==> src/rtl/l1_arbiter_pkg.sv <==
// -----------------------------------------------------------------------------
// arb_types
//   Shared types and defaults for the L1 -> L2 arbiter slice.
//   - DEFAULT_ADDR_W / DEFAULT_LINE_W : default byte-address and line widths
//   - arb_state_t : arbiter FSM states (IDLE, SERVE_I, SERVE_D)
//   - side_t      : which L1 was granted most recently (SIDE_I, SIDE_D)
//   - pick_d      : tie-break helper, true when the D side wins a grant
// -----------------------------------------------------------------------------
package arb_types;

    localparam int DEFAULT_ADDR_W = 32;
    localparam int DEFAULT_LINE_W = 256;

    typedef enum logic [1:0] {
        IDLE,
        SERVE_I,
        SERVE_D
    } arb_state_t;

    typedef enum logic {
        SIDE_I,
        SIDE_D
    } side_t;

    // D wins when it is the only requester, when D priority is strapped on,
    // or on a tie where I was the side served last (round-robin).
    function automatic logic pick_d(
        input logic  req_i,
        input logic  req_d,
        input side_t last_served,
        input logic  d_priority
    );
        return req_d && (!req_i || d_priority || (last_served == SIDE_I));
    endfunction

endpackage

==> src/rtl/l1_arbiter_req_reg.sv <==
// -----------------------------------------------------------------------------
// l1_arbiter_req_reg
//   Request register holding the granted L1 request for the duration of the
//   L2 transaction, so L2 never sees the live (possibly changing) L1 inputs.
//
// Ports:
//   clk           in   clock, rising edge
//   clear         in   synchronous clear, active high (wins over load)
//   load          in   capture load_* on this edge
//   load_address  in   ADDR_W  address of the granted request
//   load_wdata    in   LINE_W  writeback line of the granted request
//   load_write    in   1 = writeback, 0 = line read
//   address       out  ADDR_W  latched address
//   wdata         out  LINE_W  latched write line
//   write         out  latched op
// -----------------------------------------------------------------------------
module l1_arbiter_req_reg
    import arb_types::*;
#(
    parameter int ADDR_W = DEFAULT_ADDR_W,
    parameter int LINE_W = DEFAULT_LINE_W
) (
    input  logic              clk,
    input  logic              clear,
    input  logic              load,
    input  logic [ADDR_W-1:0] load_address,
    input  logic [LINE_W-1:0] load_wdata,
    input  logic              load_write,
    output logic [ADDR_W-1:0] address,
    output logic [LINE_W-1:0] wdata,
    output logic              write
);

    always_ff @(posedge clk) begin
        if (clear) begin
            address <= '0;
            wdata   <= '0;
            write   <= 1'b0;
        end else if (load) begin
            address <= load_address;
            wdata   <= load_wdata;
            write   <= load_write;
        end
    end

endmodule

==> src/rtl/l1_arbiter.sv <==
// -----------------------------------------------------------------------------
// l1_arbiter
//   Arbitrates one outstanding line request from each of the split L1 I and D
//   caches onto the shared L2 path, one transaction at a time. The granted
//   request is latched and held on L2 until l2_resp; the response is steered
//   back as a one-cycle i_resp / d_resp pulse.
//
// Parameters:
//   ADDR_W      byte address width
//   LINE_W      cache line width in bits
//   D_PRIORITY  0 = round-robin between I and D, 1 = D wins every tie
//
// Ports:
//   clk, reset                         clock; synchronous active-low reset
//   i_read, i_address                  I-cache line read request (level)
//   i_rdata, i_resp                    I-cache read data / completion pulse
//   d_read, d_write, d_address, d_wdata D-cache read or writeback request
//   d_rdata, d_resp                    D-cache read data / completion pulse
//   l2_read, l2_write                  request to L2, held until l2_resp
//   l2_address, l2_wdata               latched address / write line to L2
//   l2_rdata, l2_resp                  L2 read data and completion pulse
// -----------------------------------------------------------------------------
module l1_arbiter
    import arb_types::*;
#(
    parameter int ADDR_W     = DEFAULT_ADDR_W,
    parameter int LINE_W     = DEFAULT_LINE_W,
    parameter int D_PRIORITY = 0
) (
    input  logic              clk,
    input  logic              reset,

    input  logic              i_read,
    input  logic [ADDR_W-1:0] i_address,
    output logic [LINE_W-1:0] i_rdata,
    output logic              i_resp,

    input  logic              d_read,
    input  logic              d_write,
    input  logic [ADDR_W-1:0] d_address,
    input  logic [LINE_W-1:0] d_wdata,
    output logic [LINE_W-1:0] d_rdata,
    output logic              d_resp,

    output logic              l2_read,
    output logic              l2_write,
    output logic [ADDR_W-1:0] l2_address,
    output logic [LINE_W-1:0] l2_wdata,
    input  logic [LINE_W-1:0] l2_rdata,
    input  logic              l2_resp
);

    arb_state_t        state;
    side_t             last_served;

    logic              req_i;
    logic              req_d;
    logic              grant_d;
    logic              load;
    logic [ADDR_W-1:0] load_address;
    logic [LINE_W-1:0] load_wdata;
    logic              load_write;
    logic              op_write;
    logic              serving;

    // Request decode and tie-break. d_read and d_write together is treated
    // as a writeback because load_write follows d_write alone.
    always_comb begin
        req_i        = i_read;
        req_d        = d_read | d_write;
        grant_d      = pick_d(req_i, req_d, last_served, D_PRIORITY != 0);
        load         = (state == IDLE) && (req_i || req_d);
        load_address = grant_d ? d_address : i_address;
        load_wdata   = grant_d ? d_wdata   : '0;
        load_write   = grant_d && d_write;
    end

    always_ff @(posedge clk) begin
        if (!reset) begin
            state       <= IDLE;
            last_served <= SIDE_D;
        end else begin
            case (state)
                IDLE: begin
                    // l2_resp seen here is a stray and is deliberately ignored.
                    if (load) begin
                        state       <= grant_d ? SERVE_D : SERVE_I;
                        last_served <= grant_d ? SIDE_D  : SIDE_I;
                    end
                end
                SERVE_I,
                SERVE_D: begin
                    if (l2_resp) begin
                        state <= IDLE;
                    end
                end
                default: begin
                    state <= IDLE;
                end
            endcase
        end
    end

    l1_arbiter_req_reg #(
        .ADDR_W (ADDR_W),
        .LINE_W (LINE_W)
    ) u_req_reg (
        .clk          (clk),
        .clear        (!reset),
        .load         (load),
        .load_address (load_address),
        .load_wdata   (load_wdata),
        .load_write   (load_write),
        .address      (l2_address),
        .wdata        (l2_wdata),
        .write        (op_write)
    );

    always_comb begin
        serving  = (state == SERVE_I) || (state == SERVE_D);
        l2_read  = serving && !op_write;
        l2_write = serving && op_write;
    end

    // Zero-latency steering. The pulse is withheld when the served L1 has
    // already withdrawn (abort) and while reset is asserted, so an in-flight
    // response that races reset is dropped.
    always_comb begin
        i_resp  = reset && l2_resp && (state == SERVE_I) && i_read;
        d_resp  = reset && l2_resp && (state == SERVE_D) && (d_read || d_write);
        i_rdata = l2_rdata;
        d_rdata = l2_rdata;
    end

endmodule

==> config.mk <==
export PLATFORM = ihp-sg13g2
export DESIGN_NAME = l1_arbiter
export DESIGN_NICKNAME = d
export VERILOG_FILES = /design/src/rtl/l1_arbiter_pkg.sv /design/src/rtl/l1_arbiter_req_reg.sv /design/src/rtl/l1_arbiter.sv
export SDC_FILE = /design/constraint.sdc
export NUM_CORES = 1
export LEC_CHECK = 0
export BUFFER_PORTS_ARGS = -buffer_cell sg13g2_buf_2
export CAP_MARGIN = 20
export CORE_AREA = 25 25 452 455
export CTS_CLUSTER_SIZE = 8
export DETAILED_ROUTE_END_ITERATION = 6
export DIE_AREA = 0 0 477 480
export PLACE_DENSITY = 0.46
export SLEW_MARGIN = 10
export SYNTH_ARGS = -nofsm -noshare
export SYNTH_HDL_FRONTEND = slang
export SYNTH_SLANG_ARGS = --single-unit
==> constraint.sdc <==
create_clock -name clk -period 2.55 [get_ports clk]
set_input_delay 0.1275 -clock clk [delete_from_list [all_inputs] [get_ports clk]]
set_output_delay 0.1275 -clock clk [all_outputs]
set_load 0.03 [all_outputs]
==> ihp-sg13g2_excerpts/config.mk <==
# Excerpt of ihp-sg13g2/config.mk
# The design's config.mk overrides what is set with ?=.
export DONT_USE_CELLS += \
sg13g2_lgcp_1 \
sg13g2_sighold \
sg13g2_slgcp_1 \
sg13g2_dfrbp_2
export IO_PLACER_V ?= Metal2
export IO_PLACER_H ?= Metal3
export CORE_MARGIN ?= 17.5
export PLACE_DENSITY ?= 0.65
export MIN_ROUTING_LAYER    ?= Metal2
export MAX_ROUTING_LAYER    ?= Metal5
==> ihp-sg13g2_excerpts/tech.lef <==
# Excerpt of ihp-sg13g2/lef/sg13g2_tech.lef
LAYER Metal1
  TYPE ROUTING ;
  DIRECTION HORIZONTAL ;
  PITCH 0.42 ;
  WIDTH 0.16 ;
END Metal1
LAYER Metal2
  TYPE ROUTING ;
  DIRECTION VERTICAL ;
  PITCH 0.48 ;
  WIDTH 0.20 ;
END Metal2
LAYER Metal3
  TYPE ROUTING ;
  DIRECTION HORIZONTAL ;
  PITCH 0.42 ;
  WIDTH 0.20 ;
END Metal3
LAYER Metal4
  TYPE ROUTING ;
  DIRECTION VERTICAL ;
  PITCH 0.48 ;
  WIDTH 0.20 ;
END Metal4
LAYER Metal5
  TYPE ROUTING ;
  DIRECTION HORIZONTAL ;
  PITCH 0.42 ;
  WIDTH 0.20 ;
END Metal5
# Excerpt of ihp-sg13g2/lef/sg13g2_stdcell.lef
SITE CoreSite
  CLASS CORE ;
  SIZE 0.48 BY 3.78 ;
END CoreSite
==> ihp-sg13g2_excerpts/setRC.tcl <==
# Excerpt of ihp-sg13g2/setRC.tcl
# kohm/um and pF/um, for estimates until the routed wires are extracted.
set_layer_rc -layer Metal2 -resistance 2.53519E-03 -capacitance 1.69121E-04
set_layer_rc -layer Metal3 -resistance 1.54329E-03 -capacitance 1.82832E-04
set_layer_rc -layer Metal4 -resistance 6.31424E-04 -capacitance 1.66454E-04
set_layer_rc -layer Metal5 -resistance 6.84051E-04 -capacitance 8.57431E-05
set_wire_rc -signal -resistance 2.07259E-03 -capacitance 1.73072E-04
set_wire_rc -clock -resistance 2.48603E-03 -capacitance 1.44812E-04
==> ihp-sg13g2_excerpts/cells.lib <==
/* An excerpt, not the whole library; the values are those that the flow read. It holds, for a
   selection of cell families, the type with the most total area after synthesis of the first run.
   Some cells of the worst setup path after layout of the first run are included. Delay tables are
   given for some arcs of that path, cut to the rows and columns near its slews and loads. Where
   several tables fit an arc's edges, the slowest sets its delay; tables that set no delay on this
   path are left out. Everything else is left out. */
/* ihp-sg13g2/lib/sg13g2_stdcell_typ_1p20V_25C.lib */
library (sg13g2_stdcell_typ_1p20V_25C) {
  delay_model : table_lookup;
  capacitive_load_unit (1,pf);
  leakage_power_unit : "1pW";
  time_unit : "1ns";
  voltage_unit : "1V";
  nom_temperature : 25;
  nom_voltage : 1.2;
  operating_conditions (sg13g2_stdcell_typ_1p20V_25C) {
    process : 1;
    temperature : 25;
    voltage : 1.2;
  }
  lu_table_template (TIMING_DELAY_7x7ds1) {
    variable_1 : input_net_transition;
    variable_2 : total_output_net_capacitance;
  }
  cell (sg13g2_a22oi_1) {
    area : 10.8486;
    cell_leakage_power : 138.865;
    pin (Y) {
      direction : "output";
      function : "!((A1*A2)+(B1*B2))";
      timing () {
        related_pin : "A2";
        timing_sense : negative_unate;
        timing_type : combinational;
        when : "(A1 * B1)";
        cell_fall (TIMING_DELAY_7x7ds1) {
          index_1 ("0.0966, 0.174");
          index_2 ("0.001, 0.0234");
          values ( \
            "0.0785711, 0.180684", \
            "0.0991092, 0.213344" \
          );
        }
      }
    }
    pin (A1) {
      direction : "input";
      capacitance : 0.00310361;
      rise_capacitance : 0.00308057;
      fall_capacitance : 0.00312665;
    }
    pin (A2) {
      direction : "input";
      capacitance : 0.00309569;
      rise_capacitance : 0.00314706;
      fall_capacitance : 0.00304433;
    }
    pin (B1) {
      direction : "input";
      capacitance : 0.00303787;
      rise_capacitance : 0.00317505;
      fall_capacitance : 0.0029007;
    }
    pin (B2) {
      direction : "input";
      capacitance : 0.00301539;
      rise_capacitance : 0.00307879;
      fall_capacitance : 0.002952;
    }
  }
  cell (sg13g2_buf_1) {
    area : 7.2576;
    cell_leakage_power : 110.317;
    pin (X) {
      direction : "output";
      function : "A";
    }
    pin (A) {
      direction : "input";
      capacitance : 0.00226339;
      rise_capacitance : 0.00229273;
      fall_capacitance : 0.00223405;
    }
  }
  cell (sg13g2_buf_8) {
    area : 23.5872;
    pin (X) {
      direction : "output";
      function : "A";
      timing () {
        related_pin : "A";
        timing_sense : positive_unate;
        timing_type : combinational;
        cell_rise (TIMING_DELAY_7x7ds1) {
          index_1 ("0.0186, 0.0966, 0.174, 0.3294");
          index_2 ("0.001, 0.1872");
          values ( \
            "0.0558704, 0.128711", \
            "0.0936785, 0.167695", \
            "0.118276, 0.194256", \
            "0.153844, 0.234287" \
          );
        }
      }
    }
    pin (A) {
      direction : "input";
      capacitance : 0.00856578;
      rise_capacitance : 0.00870885;
      fall_capacitance : 0.00842272;
    }
  }
  cell (sg13g2_dfrbpq_1) {
    area : 48.9888;
    cell_leakage_power : 510.516;
    pin (Q) {
      direction : "output";
      function : "IQ";
      timing () {
        related_pin : "CLK";
        timing_sense : non_unate;
        timing_type : rising_edge;
        cell_rise (TIMING_DELAY_7x7ds1) {
          index_1 ("0.0186, 0.0966");
          index_2 ("0.0234, 0.039, 0.0648");
          values ( \
            "0.221556, 0.264872, 0.336742", \
            "0.259702, 0.303134, 0.374646" \
          );
        }
      }
    }
    pin (CLK) {
      direction : "input";
      capacitance : 0.00276968;
      rise_capacitance : 0.00296935;
      fall_capacitance : 0.00253673;
    }
    pin (D) {
      direction : "input";
      capacitance : 0.00141962;
      rise_capacitance : 0.00140953;
      fall_capacitance : 0.00142972;
    }
    pin (RESET_B) {
      direction : "input";
      capacitance : 0.00508666;
      rise_capacitance : 0.00509659;
      fall_capacitance : 0.00507838;
    }
    ff (IQ,IQN) {
      clear : "RESET_B'";
      clocked_on : "CLK";
      next_state : "D";
    }
  }
  cell (sg13g2_nor2_1) {
    area : 7.2576;
    pin (Y) {
      direction : "output";
      function : "!(A+B)";
      timing () {
        related_pin : "B";
        timing_sense : negative_unate;
        timing_type : combinational;
        cell_rise (TIMING_DELAY_7x7ds1) {
          index_1 ("0.0186, 0.0966, 0.174");
          index_2 ("0.001, 0.0234");
          values ( \
            "0.0354437, 0.167884", \
            "0.0583183, 0.203188", \
            "0.0706742, 0.236449" \
          );
        }
      }
    }
    pin (A) {
      direction : "input";
      capacitance : 0.00304068;
      rise_capacitance : 0.00301218;
      fall_capacitance : 0.00306918;
    }
    pin (B) {
      direction : "input";
      capacitance : 0.00291906;
      rise_capacitance : 0.00299277;
      fall_capacitance : 0.00284534;
    }
  }
  cell (sg13g2_o21ai_1) {
    area : 9.072;
    pin (Y) {
      direction : "output";
      function : "!((A1+A2)*B1)";
      timing () {
        related_pin : "B1";
        timing_sense : negative_unate;
        timing_type : combinational;
        when : "(!A1 * A2)";
        cell_rise (TIMING_DELAY_7x7ds1) {
          index_1 ("0.0186, 0.0966");
          index_2 ("0.001, 0.0234, 0.039");
          values ( \
            "0.0262113, 0.103863, 0.156151", \
            "0.049992, 0.147256, 0.200681" \
          );
        }
      }
    }
    pin (A1) {
      direction : "input";
      capacitance : 0.00337155;
      rise_capacitance : 0.00346418;
      fall_capacitance : 0.00327892;
    }
    pin (A2) {
      direction : "input";
      capacitance : 0.0033406;
      rise_capacitance : 0.00352754;
      fall_capacitance : 0.00315366;
    }
    pin (B1) {
      direction : "input";
      capacitance : 0.00320963;
      rise_capacitance : 0.00329962;
      fall_capacitance : 0.00311964;
    }
  }
}
== The excerpt's cells in the synthesized netlist of the first run ==
Instances and area
  dfrbpq_1: count 292, total area 14304.7 µm²
  buf_1: count 551, total area 3998.9 µm²
  a22oi_1: count 256, total area 2777.2 µm²
  nor2_1: count 260, total area 1887.0 µm²
  buf_8: count 39, total area 919.9 µm²
  o21ai_1: count 66, total area 598.8 µm²
  types not in the excerpt (19): count 121, total area 1424.3 µm²
  total: count 1585, total area 25910.8 µm²

== Worst setup path after layout of the first run, arc by arc ==
Loads are pin plus wire capacitance. Wire resistance can move a delay away from a plain table lookup.
Launch
  path kind: register -> register
  clock arrival at the launching flip-flop: 0.2800 ns
Arc by arc
  dfrbpq_1: pins CLK->Q, edge in and out rise->rise, input wire delay 0.0000 ns, input slew 0.0268 ns, load 0.0380 pF, arc delay 0.2659 ns, output arrival 0.5459 ns
  nor2_1: pins B->Y, edge in and out rise->fall, input wire delay 0.0004 ns, input slew 0.1592 ns, load 0.0172 pF, arc delay 0.1209 ns, output arrival 0.6672 ns
  o21ai_1: pins B1->Y, edge in and out fall->rise, input wire delay 0.0002 ns, input slew 0.0912 ns, load 0.0193 pF, arc delay 0.1264 ns, output arrival 0.7939 ns
  buf_8: pins A->X, edge in and out rise->rise, input wire delay 0.0005 ns, input slew 0.2206 ns, load 0.0868 pF, arc delay 0.1610 ns, output arrival 0.9555 ns
  buf_8: pins A->X, edge in and out rise->rise, input wire delay 0.0034 ns, input slew 0.0620 ns, load 0.0382 pF, arc delay 0.0910 ns, output arrival 1.0499 ns
  buf_1: pins A->X, edge in and out rise->rise, input wire delay 0.0021 ns, input slew 0.0332 ns, load 0.0368 pF, arc delay 0.1583 ns, output arrival 1.2102 ns
  buf_1: pins A->X, edge in and out rise->rise, input wire delay 0.0012 ns, input slew 0.1552 ns, load 0.0344 pF, arc delay 0.1959 ns, output arrival 1.4073 ns
  buf_1: pins A->X, edge in and out rise->rise, input wire delay 0.0006 ns, input slew 0.1460 ns, load 0.0379 pF, arc delay 0.2031 ns, output arrival 1.6111 ns
  a22oi_1: pins A2->Y, edge in and out rise->fall, input wire delay 0.0010 ns, input slew 0.1603 ns, load 0.0060 pF, arc delay 0.1204 ns, output arrival 1.7324 ns
  nor2_1: pins B->Y, edge in and out fall->rise, input wire delay 0.0000 ns, input slew 0.0753 ns, load 0.0036 pF, arc delay 0.0688 ns, output arrival 1.8012 ns
At the end point
  data arrival time: 1.8012 ns
  required time: 2.7130 ns
  slack: 0.9118 ns

==> results of run 1 <==
per-layer routing:
metal | part of all wire | global-route usage | wire, um | up-vias
Metal1 | - | - | - | 6337
Metal2 | 0.48 | 0.137 | 56300 | 6532
Metal3 | 0.45 | 0.106 | 53500 | 512
Metal4 | 0.047 | 0.0109 | 5490 | 80
Metal5 | 0.020 | 0.00455 | 2360 | -
metrics by stage:
stage	worst slack, ns	instances
global route	0.725	2335
detailed placement	0.788	2041
floorplan	1.61	1876
CTS	0.926	2335
finish	0.912	2335
global placement	0.802	2040
cells in the mapped netlist (all sizes together):
cell type	count	area, um2
buf	622	5400
tiehi	1	7.26
nor4	2	32.7
o21ai	66	599
nand2	5	36.3
nand3b	33	419
mux2	1	18.1
inv	2	12.7
dfrbpq	292	14300
xnor2	1	14.5
nor2b	2	18.1
or2	1	9.07
a22oi	256	2780
nor2	261	1900
a21oi	34	308
and2	1	9.07
nor3	4	36.3
nand3	1	9.07
logic make-up (layout without fill, tap and decap cells):
| kind of cell | count (synthesis) | in the layout | synth area share |
|---|---|---|---|
| buffers and inverters | 624 | 1083 | 0.209 |
| AO/OA/AOI/OAI | 356 | 356 | 0.142 |
| AND/OR/NAND/NOR | 310 | 310 | 0.0952 |
| flip-flops | 292 | 292 | 0.552 |
| other | 1 | 292 | 0.000280 |
| XOR/XNOR | 1 | 1 | 0.000560 |
| multiplexers | 1 | 1 | 0.000700 |
cell type report:
| class | count | area (um2) |
|---|---|---|
| tie | 292 | 2120 |
| clock inverter | 1 | 5.44 |
| sequential | 292 | 14300 |
| multi-input combinational | 668 | 6190 |
| timing repair buffer | 1030 | 10900 |
| fill | 12900 | 146000 |
| inverter | 2 | 12.7 |
| clock buffer | 50 | 2250 |
worst max-delay path, cell delays in order, from the launching register on:
cell and delay, ns:
dfrbpq_1 0.27, nor2_1 0.12, o21ai_1 0.13, buf_8 0.16, buf_8 0.09, buf_1 0.16
buf_1 0.20, buf_1 0.20, a22oi_1 0.12, nor2_1 0.07
flip-flops by register name, summed over array words and instances, names as in the netlist:
register and flops:
u_req_reg.wdata 256, u_req_reg.address 32, state 2, last_served 1, u_req_reg.write 1
worst min-delay path by stage:
stage                  start                     to  slack [ns]
2_1_floorplan        d_write        u_req_reg.write        0.24
3_3_place_gp   l2_rdata[117]           d_rdata[117]        0.26
4_1_cts        i_address[15]  u_req_reg.address[15]       0.004
6_report             l2_resp               state[1]        0.06
5_1_grt        i_address[21]  u_req_reg.address[21]       0.004
3_5_place_dp   l2_rdata[117]           d_rdata[117]        0.26
power breakdown:
| part | total [mW] | internal (mW) | switching (mW) |
|---|---|---|---|
| registers | 6.86 | 6.70 | 0.161 |
| logic | 2.10 | 0.812 | 1.29 |
| clock network | 4.35 | 2.82 | 1.51 |
| total | 13.3 | 10.3 | 2.97 |
cells in the final DEF (no fill, tap or decap):
cell type,synthesis,routed
buf_2,8,624
dfrbpq_1,292,292
tiehi,1,292
nor2_1,260,260
a22oi_1,256,256
dlygate4sd3_1,0,243
buf_1,551,159
o21ai_1,66,66
buf_16,2,49
a21oi_1,34,34
nand3b_1,33,33
nand2_1,5,5
nor3_1,4,4
buf_8,39,3
nor2b_1,2,2
inv_1,1,2
buf_4,22,2
xnor2_1,1,1
nor4_1,1,1
and2_1,1,1
nor2_2,1,1
or2_1,1,1
inv_2,1,1
nor4_2,1,1
mux2_1,1,1
nand3_1,1,1
==> metrics.md, run 1 <==
| Metric | Value |
|---|---|
| CTS Root Cell | buf_16 |
| Standard-cell row count | 113 |
| Synthesis-stage register bit count | between 200 and 300 |
| Initial drt markers | 636 |
| Global-route wire length before repair | around 150 mm |
| Hold-fix buffers, CTS | 243 |
| Tcrit/Tclk final | 0.642 |
| First-pass DRT Iterations | 4 |
| Tot Pwr | roughly 13 mW |
| Die area | 0.229 mm2 |
| Clock transition at path regs | ~0.030 ns |
| Status | finished, final reports clean |
| Max Clk Rate | 610 MHz |
| Gr ovfl total | 0 |
| Final hold vios | 0 |
| Final wirelength | 118 mm |
| Maximum root-to-sink buffer count | 3 |
| Slew Viols, Final | 0 |
| TritonCTS clock tree | done |
| Clock Sinks | 292 |
| Reg2Reg Setup Slack | 0.91 ns |
| Hold Path Stages | 4 |
| CTS H-tree lvls | 3 |
| Worst R2R Start | state[0] |
| Post-CTS Setup Bufs | 0 |
| Pins over their fanout limit | 0 |
| Post-Layout Inst Area | 0.0357 mm2 |
| Die Wd | 477 um |
| Reg-to-reg endpoint | u_req_reg.wdata[174] |
| DR vias | 13500 |
| DR WL/cell | 50.4 um |
| CP Data Arrival Time | 1.80 ns |
| Hold WS | ~0.064 ns |
| Crit path to | u_req_reg.wdata[174] |
| Crit path time final | 1.64 ns |
| Hold Crit Class | input port to flop |
| CP max FO | 8 |
| Max-cap check violation count | 0 |
| Post-route ant nets | 0 |
| DRC viols | 0 |
| Synth-to-layout area growth | 37.9% |
| Initial antenna violation count | 9 |
| Total CTS buffers | 46 |
| Final HPWL DP | 101 mm |
| Largest net degree at the start of global routing | 9 |
| Setup CP Type | flop to flop |
| LEAKAGE | around 9400 nW |
| Final GP Congestion | ~0.62 |
| Setup TNS Final | 0 ns |
| Post-cts resize count | 0 |
| Initial core utilization | 0.142 |
| Yosys cell types | 25 |
| # IOs | 1386 |
| Worst setup SP type | flop |
| Nets | 2914 |
| GRT Util Overall | 0.0637 |
| # port buffers | about 620 |
| Crit. End Element | flop |
| Slew headroom | 0.875 |
| Gate Count Post-Synth | 1585 |
| Antenna cells | 0 |
| Skew-Pair Late Insertion Delay | 0.29 ns |
| Unrepaired setup endpoints after global routing | false |
| Synthesized area | ~0.026 mm2 |
| Tap Cells | 0 |
| Worst EP required | about 2.7 ns |
| Final Util | 0.196 |
| Vias in the first global route | 14800 |
| Critical Path Start | state[0] |
| Worst slew pin tran | 0.313 ns |
| PwrDens | 372 mW/mm2 |
| Die Span Y | between 400 and 500 um |
| Seq/Total Area, Yosys | 0.552 |
| Ys Warns | 1 |
| Post-synthesis average cell area | approximately 16 um2 |
| Reg2Reg Depth | 9 |
| Area post-placement | 0.0295 mm2 |
| Mean number of vias per cell | 5.76 |
| Worst vdd rail ir drop | 4.65 mV |
| Core Region | between 0.15 and 0.2 mm2 |
| Final setup viols | 0 |
| Final Skew | 0.0128 ns |
| Share of layout cells above drive strength 1 | 0.292 |
(Power assumes the default switching activity.)
==> inputs of run 2 (changes only) <==
--- a/config.mk
+++ b/config.mk
@@ -7,11 +7,11 @@
 export LEC_CHECK = 0
 export BUFFER_PORTS_ARGS = -buffer_cell sg13g2_buf_2
 export CAP_MARGIN = 20
-export CORE_AREA = 25 25 452 455
+export CORE_AREA = 25 25 451 454
 export CTS_CLUSTER_SIZE = 8
 export DETAILED_ROUTE_END_ITERATION = 6
-export DIE_AREA = 0 0 477 480
-export PLACE_DENSITY = 0.46
+export DIE_AREA = 0 0 476 479
+export PLACE_DENSITY = 0.48
 export SLEW_MARGIN = 10
 export SYNTH_ARGS = -nofsm -noshare
 export SYNTH_HDL_FRONTEND = slang
==> constraint.sdc (replaced) <==
create_clock -name clk -period 1.35 [get_ports clk]
set_input_delay 0.0675 -clock clk [delete_from_list [all_inputs] [get_ports clk]]
set_output_delay 0.0675 -clock clk [all_outputs]
set_load 0.03 [all_outputs]
==> metrics.md, run 2 (synthesis gave the netlist of run 1 again) <==
| Metric | Value |
|---|---|
| Global-route wire length before repair | 157 mm (+3.7%) |
| Flop pwr share | 0.507 (-0.008) |
| Initial drt markers | 693 (+9.0%) |
| Die Span Y | 479 um (-0.21%) |
| Crit path time final | 1.32 ns |
| Post-route ant nets | 0 (unchanged) |
| Final GP Congestion | 0.614 (-1.2%) |
| Tot Pwr | 25.5 mW (+92%) |
| # port buffers | 617 (unchanged) |
| Reg2Reg Depth | 7 (-2) |
| Most frequent cells in the layout | buf_2 (654), dfrbpq_1 (292), tiehi (292), dlygate4sd3_1 (282), nor2_1 (260) |
| WL Metal4 | 6.01 mm (+9.5%) |
| CTS Root Cell | buf_16 |
| Status | finished, final reports clean |
| Core Region | 0.182 mm2 (-0.23%) |
| Hold Path Stages | 3 (-1) |
| Worst setup SP type | input port |
| Post-Layout Inst Area | 0.0369 mm2 (+3.2%) |
| First-pass DRT Iterations | 5 (+1) |
| Reg-to-reg endpoint | u_req_reg.wdata[240] |
| Pre-CTS setup slack | 0.0636 ns (-0.724 ns) |
| Slew headroom | 0.911 (+0.0359) |
| Max FFs per register | 256 (unchanged) |
| Max Clk Rate | 757 MHz |
| Commonest non-fill, non-tap cell in the layout | buf_2 |
| CTS H-tree lvls | 3 (unchanged) |
| PwrDens | 692 mW/mm2 (+86%) |
| Hold Crit Class | input port to flop |
| Nets | 2970 (+1.9%) |
| LEAKAGE | 9310 nW (-0.72%) |
| Power share of the combinational group | 0.169 (+0.011) |
| Clock Sinks | 292 (unchanged) |
| Initial antenna violation count | 10 (+1) |
| DR WL/cell | 51.1 um (+1.5%) |
| Die area | 0.228 mm2 (-0.42%) |
| Pins over their fanout limit | 0 (unchanged) |
| Largest net degree at the start of global routing | 9 (unchanged) |
| Final Skew | 0.0102 ns (-0.00260 ns) |
| Smallest setup slack after layout | 0.0290 ns (-0.883 ns) |
| Tcrit/Tclk final | 0.979 |
| Maximum root-to-sink buffer count | 3 (unchanged) |
| Clock transition at path regs | 0.03 ns (about the same) |
| Initial core utilization | 0.143 (+0.000321) |
| # IOs | 1386 (unchanged) |
| CP max FO | 7 (-1) |
| Final wirelength | 122 mm (+4.0%) |
| Critical Path Start | d_write |
| Clock power share | 0.323 (-0.004) |
| Tap Cells | 0 (unchanged) |
| Total CTS buffers | 46 (unchanged) |
| Skew-Pair Late Insertion Delay | 0.29 ns (about the same) |
| Worst vdd rail ir drop | 12.4 mV (+170%) |
| Reg2Reg Setup Slack | 0.15 ns (-0.76 ns) |
| DRC viols | 0 (unchanged) |
| Final HPWL DP | 104 mm (+3.5%) |
| Max-cap check violation count | 0 (unchanged) |
| TritonCTS clock tree | done |
| Vias in the first global route | 14800 (+0.054%) |
| DR vias | 13700 (+1.4%) |
| Metal2 WL | 57.2 mm (+1.6%) |
| GRT Util Overall | 0.0666 (+0.00285) |
| Gr ovfl total | 0 (unchanged) |
| Unrepaired setup endpoints after global routing | true |
| Crit path to | u_req_reg.wdata[244] |
| Largest Register | u_req_reg.wdata |
| Standard-cell row count | 113 (unchanged) |
| Regs by FF count | u_req_reg.wdata: 256 flops, u_req_reg.address: 32 flops, state: 2 flops |
| Power Internal | 19.7 mW (+91%) |
| Area post-placement | 0.0300 mm2 (+1.6%) |
| Die Wd | 476 um (-0.21%) |
| NetSw | 5.79 mW (+95%) |
| Share of layout cells above drive strength 1 | 0.306 (+0.0148) |
| Worst R2R Start | last_served |
| Crit. End Element | flop |
| Switching share of power | 0.227 (+0.00396) |
| Setup CP Type | input port to flop |
| CP Data Arrival Time | 1.49 ns (-0.31 ns) |
| Mean number of vias per cell | 5.71 (-1.0%) |
| Worst EP required | 1.52 ns (-1.19 ns) |
| Final setup viols | 0 (unchanged) |
| Slew Viols, Final | 0 (unchanged) |
| Final hold vios | 0 (unchanged) |
| Metal3 Routed Length | 57.2 mm (+7.1%) |
| Synth-to-layout area growth | 42.3% |
| Worst slew pin tran | 0.223 ns (-0.0900 ns) |
run 2: changes by cell type in the layout (fill, tap and decap cells not counted), sizes merged:
cell         previous run  this run
dlygate4sd3           243       282
buf                   837       853
inv                     3         5
antennanp               0         1
run 2: stage by stage:
step	utilization	TNS (ns)	cells	hold WS [ns]
finish	0.203	0	2393	0.0414
global placement	0.165	0	2057	0.135
CTS	0.203	0	2389	0.000384
floorplan	-	0	1876	0.181
global route	0.203	-0.0210	2393	0.00399
detailed placement	0.165	0	2057	0.135
run 2: critical path, cell delays in order:
cell	delay, ns
dlygate4sd3_1	0.37
buf_2	0.09
or2_1	0.12
o21ai_1	0.14
buf_8	0.14
buf_1	0.11
buf_1	0.16
buf_1	0.14
a22oi_1	0.08
nor2_1	0.06
run 2: how the worst min path moves through the flow:
stage	start	endpoint	slack, ns
after global routing	i_address[13]	u_req_reg.address[13]	0.004
after global placement	l2_rdata[148]	d_rdata[148]	0.14
final	i_address[0]	u_req_reg.address[0]	0.04
after CTS	i_address[18]	u_req_reg.address[18]	0.0004
after floorplan	d_write	u_req_reg.write	0.18
after detailed placement	l2_rdata[148]	d_rdata[148]	0.14
run 2: area by class of cell:
class                      count  area (um2)
fill                       12800      145000
sequential                   292       14300
timing repair buffer        1086       12000
multi-input combinational    668        6190
clock buffer                  49        2220
tie                          292        2120
clock inverter                 3        18.1
inverter                       2        12.7
antenna                        1        5.44
run 2: routing by layer:
metal | vias to the layer above | global-route usage | share of wire
Metal1 | 6463 | - | -
Metal2 | 6536 | 0.141 | 0.47
Metal3 | 572 | 0.113 | 0.47
Metal4 | 84 | 0.0111 | 0.049
Metal5 | - | 0.00359 | 0.016
run 2: what timing repair did:
item	4_1_cts	5_1_grt
resized for setup	0	12
setup buffers	0	1
setup endpoints to repair	0	25
hold buffers	280	2
hold endpoints to repair	278	2
run 2: power groups by stage:
stage | clock (mW) | sequential, mW | combinational [mW]
floorplan | 0 | 13.6 | 2.69
global placement | 0 | 13.0 | 3.80
detailed placement | 0 | 13.0 | 3.80
CTS | 8.46 | 13.0 | 4.37
global route | 8.81 | 13.0 | 4.72
finish | 8.25 | 12.9 | 4.32
==> inputs of run 3 (changes only) <==
--- a/config.mk
+++ b/config.mk
@@ -5,13 +5,14 @@
 export SDC_FILE = /design/constraint.sdc
 export NUM_CORES = 1
 export LEC_CHECK = 0
+export ABC_AREA = 1
 export BUFFER_PORTS_ARGS = -buffer_cell sg13g2_buf_2
 export CAP_MARGIN = 20
-export CORE_AREA = 25 25 451 454
+export CORE_AREA = 25 25 454 457
 export CTS_CLUSTER_SIZE = 8
 export DETAILED_ROUTE_END_ITERATION = 6
-export DIE_AREA = 0 0 476 479
-export PLACE_DENSITY = 0.48
+export DIE_AREA = 0 0 479 482
+export PLACE_DENSITY = 0.49
 export SLEW_MARGIN = 10
 export SYNTH_ARGS = -nofsm -noshare
 export SYNTH_HDL_FRONTEND = slang
==> metrics.md, run 3 <==
| Metric | Value |
|---|---|
| Commonest non-fill, non-tap cell in the layout | buf_2 |
| Synthesis-stage register bit count | 292 (unchanged) |
| Seq/Total Area, Yosys | 0.500 (-0.0521) |
| Largest area contributor in the netlist | dfrbpq_1 |
| Largest Register | u_req_reg.wdata |
| Synth top area share | 0.500 (-0.0521) |
| Synth-to-layout area growth | 43.1% |
| Die area | 0.231 mm2 (+1.3%) |
| Clock power share | 0.310 (-0.013) |
| Final Non-Filler Cells | 2869 (+20%) |
| Tot Pwr | 26.6 mW (+4.4%) |
| Max Clk Rate | 791 MHz (+4.4%) |
| Max FFs per register | 256 (unchanged) |
| Initial drt markers | 769 (+11%) |
| Setup CP Type | flop to flop |
| Worst setup SP type | flop |
| Skew-Pair Late Insertion Delay | 0.29 ns (about the same) |
| CP Data Arrival Time | 1.42 ns (-0.07 ns) |
| Synth cell count leaders | buf_1 (568), nand2_1 (359), dfrbpq_1 (292) |
| # port buffers | 617 (unchanged) |
| Ys Warns | 1 (unchanged) |
| Maximum root-to-sink buffer count | 3 (unchanged) |
| Max-cap check violation count | 0 (unchanged) |
| Synthesized area | 0.0286 mm2 (+10%) |
| Final HPWL DP | 120 mm (+16%) |
| Die Span Y | 482 um (+0.63%) |
| Post-synthesis average cell area | 14.4 um2 (-12%) |
| Crit. End Element | flop |
| Tap Cells | 0 (unchanged) |
| Clock transition at path regs | 0.03 ns (about the same) |
| Crit path time final | 1.26 ns (-0.0561 ns) |
| Setup TNS Final | 0 ns (unchanged) |
| Final Util | 0.224 (+0.0207) |
| Final Skew | 0.00692 ns (-0.00331 ns) |
| Final GP Congestion | 0.617 (+0.49%) |
| Initial core utilization | 0.156 (+0.0138) |
| DRC viols | 0 (unchanged) |
| Main synth FF type | dfrbpq_1 |
| Yosys cell types | 20 (-20%) |
| Gate Count Post-Synth | 1993 (+26%) |
| Regs by FF count | u_req_reg.wdata: 256 flops, u_req_reg.address: 32 flops, state: 2 flops |
| DR WL/cell | 48.5 um (-5.1%) |
| First-pass DRT Iterations | 4 (-1) |
| Hold Crit Class | input port to flop |
| Initial antenna violation count | 0 (-10) |
| Antenna cells | 0 (-1) |
| Slew headroom | 0.888 (-0.0228) |
| Nets | 3448 (+16%) |
| TritonCTS clock tree | done |
| Mean number of vias per cell | 5.66 (-0.76%) |
| LEAKAGE | 9120 nW (-2.0%) |
| NetSw | 6.36 mW (+9.9%) |
| Clock Sinks | 292 (unchanged) |
| Final hold vios | 0 (unchanged) |
| Global-route wire length before repair | 180 mm (+14%) |
| Power Internal | 20.3 mW (+2.8%) |
| Post-route ant nets | 0 (unchanged) |
| CP max FO | 8 (+1) |
| Reg2Reg Depth | 6 (-1) |
| Count leader, synth | buf_1 |
| CTS Root Cell | buf_16 |
| Die Wd | 479 um (+0.63%) |
| Inst Count DP | 2533 (+23%) |
| Worst slew pin tran | 0.280 ns (+0.0571 ns) |
| # IOs | 1386 (unchanged) |
| GRT Util Overall | 0.0748 (+0.00825) |
| Most frequent cells in the layout | buf_2 (680), nand2_1 (359), tiehi (292), dfrbpq_1 (290), dlygate4sd3_1 (282) |
| Vias in the first global route | 17700 (+19%) |
| Slew Viols, Final | 0 (unchanged) |
| Largest net degree at the start of global routing | 9 (unchanged) |
| Status | finished, final reports clean |
| Share of layout cells above drive strength 1 | 0.274 (-0.0328) |
| Top cells by area, synth | dfrbpq_1 (50%), buf_1 (14%), nand4_1 (9.7%) |
| Hold Path Stages | 3 (unchanged) |
| PwrDens | 651 mW/mm2 (-5.9%) |
| Standard-cell row count | 113 (unchanged) |
| Worst EP required | 1.51 ns (about the same) |
| Switching share of power | 0.239 (+0.0120) |
| Unrepaired setup endpoints after global routing | false |
| Pins over their fanout limit | 0 (unchanged) |
| Tcrit/Tclk final | 0.937 (-0.0415) |
| Final setup viols | 0 (unchanged) |
| DR vias | 16200 (+19%) |
| CTS H-tree lvls | 3 (unchanged) |
| Flop pwr share | 0.489 (-0.018) |
| Core Region | 0.183 mm2 (+0.68%) |
| Worst vdd rail ir drop | 14.8 mV (+19%) |
| Reg2Reg Setup Slack | 0.09 ns (-0.06 ns) |
| Total CTS buffers | 46 (unchanged) |
| Power share of the combinational group | 0.201 (+0.032) |
| Gr ovfl total | 0 (unchanged) |
| Final wirelength | 139 mm (+14%) |
==> run 3: changes by cell type after synthesis, moves of 81 or more <==
| cell | before | now |
|---|---|---|
| a22oi_1 | 256 | 0 |
| nand2_1 | 5 | 359 |
| a21oi_1 | 34 | 259 |
| nand4_1 | 0 | 256 |
| nor2_1 | 260 | 33 |
| buf_2 | 8 | 89 |
==> run 3: per-layer routing <==
layer	share of wire	wire length (um)	track usage	vias up
Metal1	-	-	-	7919
Metal2	0.42	58000	0.138	7829
Metal4	0.013	1770	0.00180	118
Metal3	0.52	72000	0.141	381
Metal5	0.054	7520	0.0152	-
==> run 3: layout make-up <==
class                           count  area [um2]
Fill cell                       12800      142000
Sequential cell                   292       14300
Timing Repair Buffer             1209       13200
Multi-Input combinational cell   1017        9000
Clock buffer                       50        2250
Tie cell                          292        2120
Inverter                            8        45.4
Clock inverter                      1        5.44
==> run 3: cell families (layout without fill, tap and decap cells) <==
logic type | Yosys count | in the layout | share of synthesized area
other | 1 | 292 | 0.000254
flip-flops | 292 | 292 | 0.500
AND/OR/NAND/NOR | 756 | 756 | 0.231
buffers and inverters | 683 | 1268 | 0.185
XOR/XNOR | 1 | 1 | 0.000507
AO/OA/AOI/OAI | 260 | 260 | 0.0826
==> run 3: stage by stage <==
step	setup WS [ns]	hold WS, ns	cell area (um2)
after floorplan	0.435	0.186	30700
after global placement	0.0236	0.135	34000
after detailed placement	-0.0377	0.135	34000
after CTS	0.00485	0.00187	40800
after global routing	0.00227	0.00738	40900
final	0.0850	0.0539	40900
==> run 3: worst paths after layout <==
check / start / end
hold / removal: d_wdata[6] / u_req_reg.wdata[6]
setup reg to reg: state[1] / u_req_reg.wdata[250]
hold reg to reg: u_req_reg.wdata[65] / u_req_reg.wdata[65]
setup / recovery: state[1] / u_req_reg.wdata[250]
==> run 3: what timing repair did <==
item,4_1_cts,5_1_grt
setup buffers,0,3
setup endpoints to repair,5,46
pin swaps,1,4
endpoints found under the hold margin,275,1
hold buffers,281,1
resized for setup,1,11
==> run 3: power by group through the flow <==
stage | clock network [mW] | registers (mW) | logic [mW]
after global placement | 0 | 13.1 | 4.79
after detailed placement | 0 | 13.1 | 4.80
after CTS | 8.36 | 13.0 | 5.36
final | 8.26 | 13.0 | 5.36
after global routing | 8.71 | 13.1 | 5.82
after floorplan | 0 | 13.7 | 2.92
==> run 3: worst max-delay path, stage by stage (launching register included) <==
cell and delay [ns]:
dfrbpq_2 0.20, nor2_2 0.14, buf_8 0.14, buf_2 0.12, buf_2 0.14, nand4_1 0.28
a21oi_1 0.11
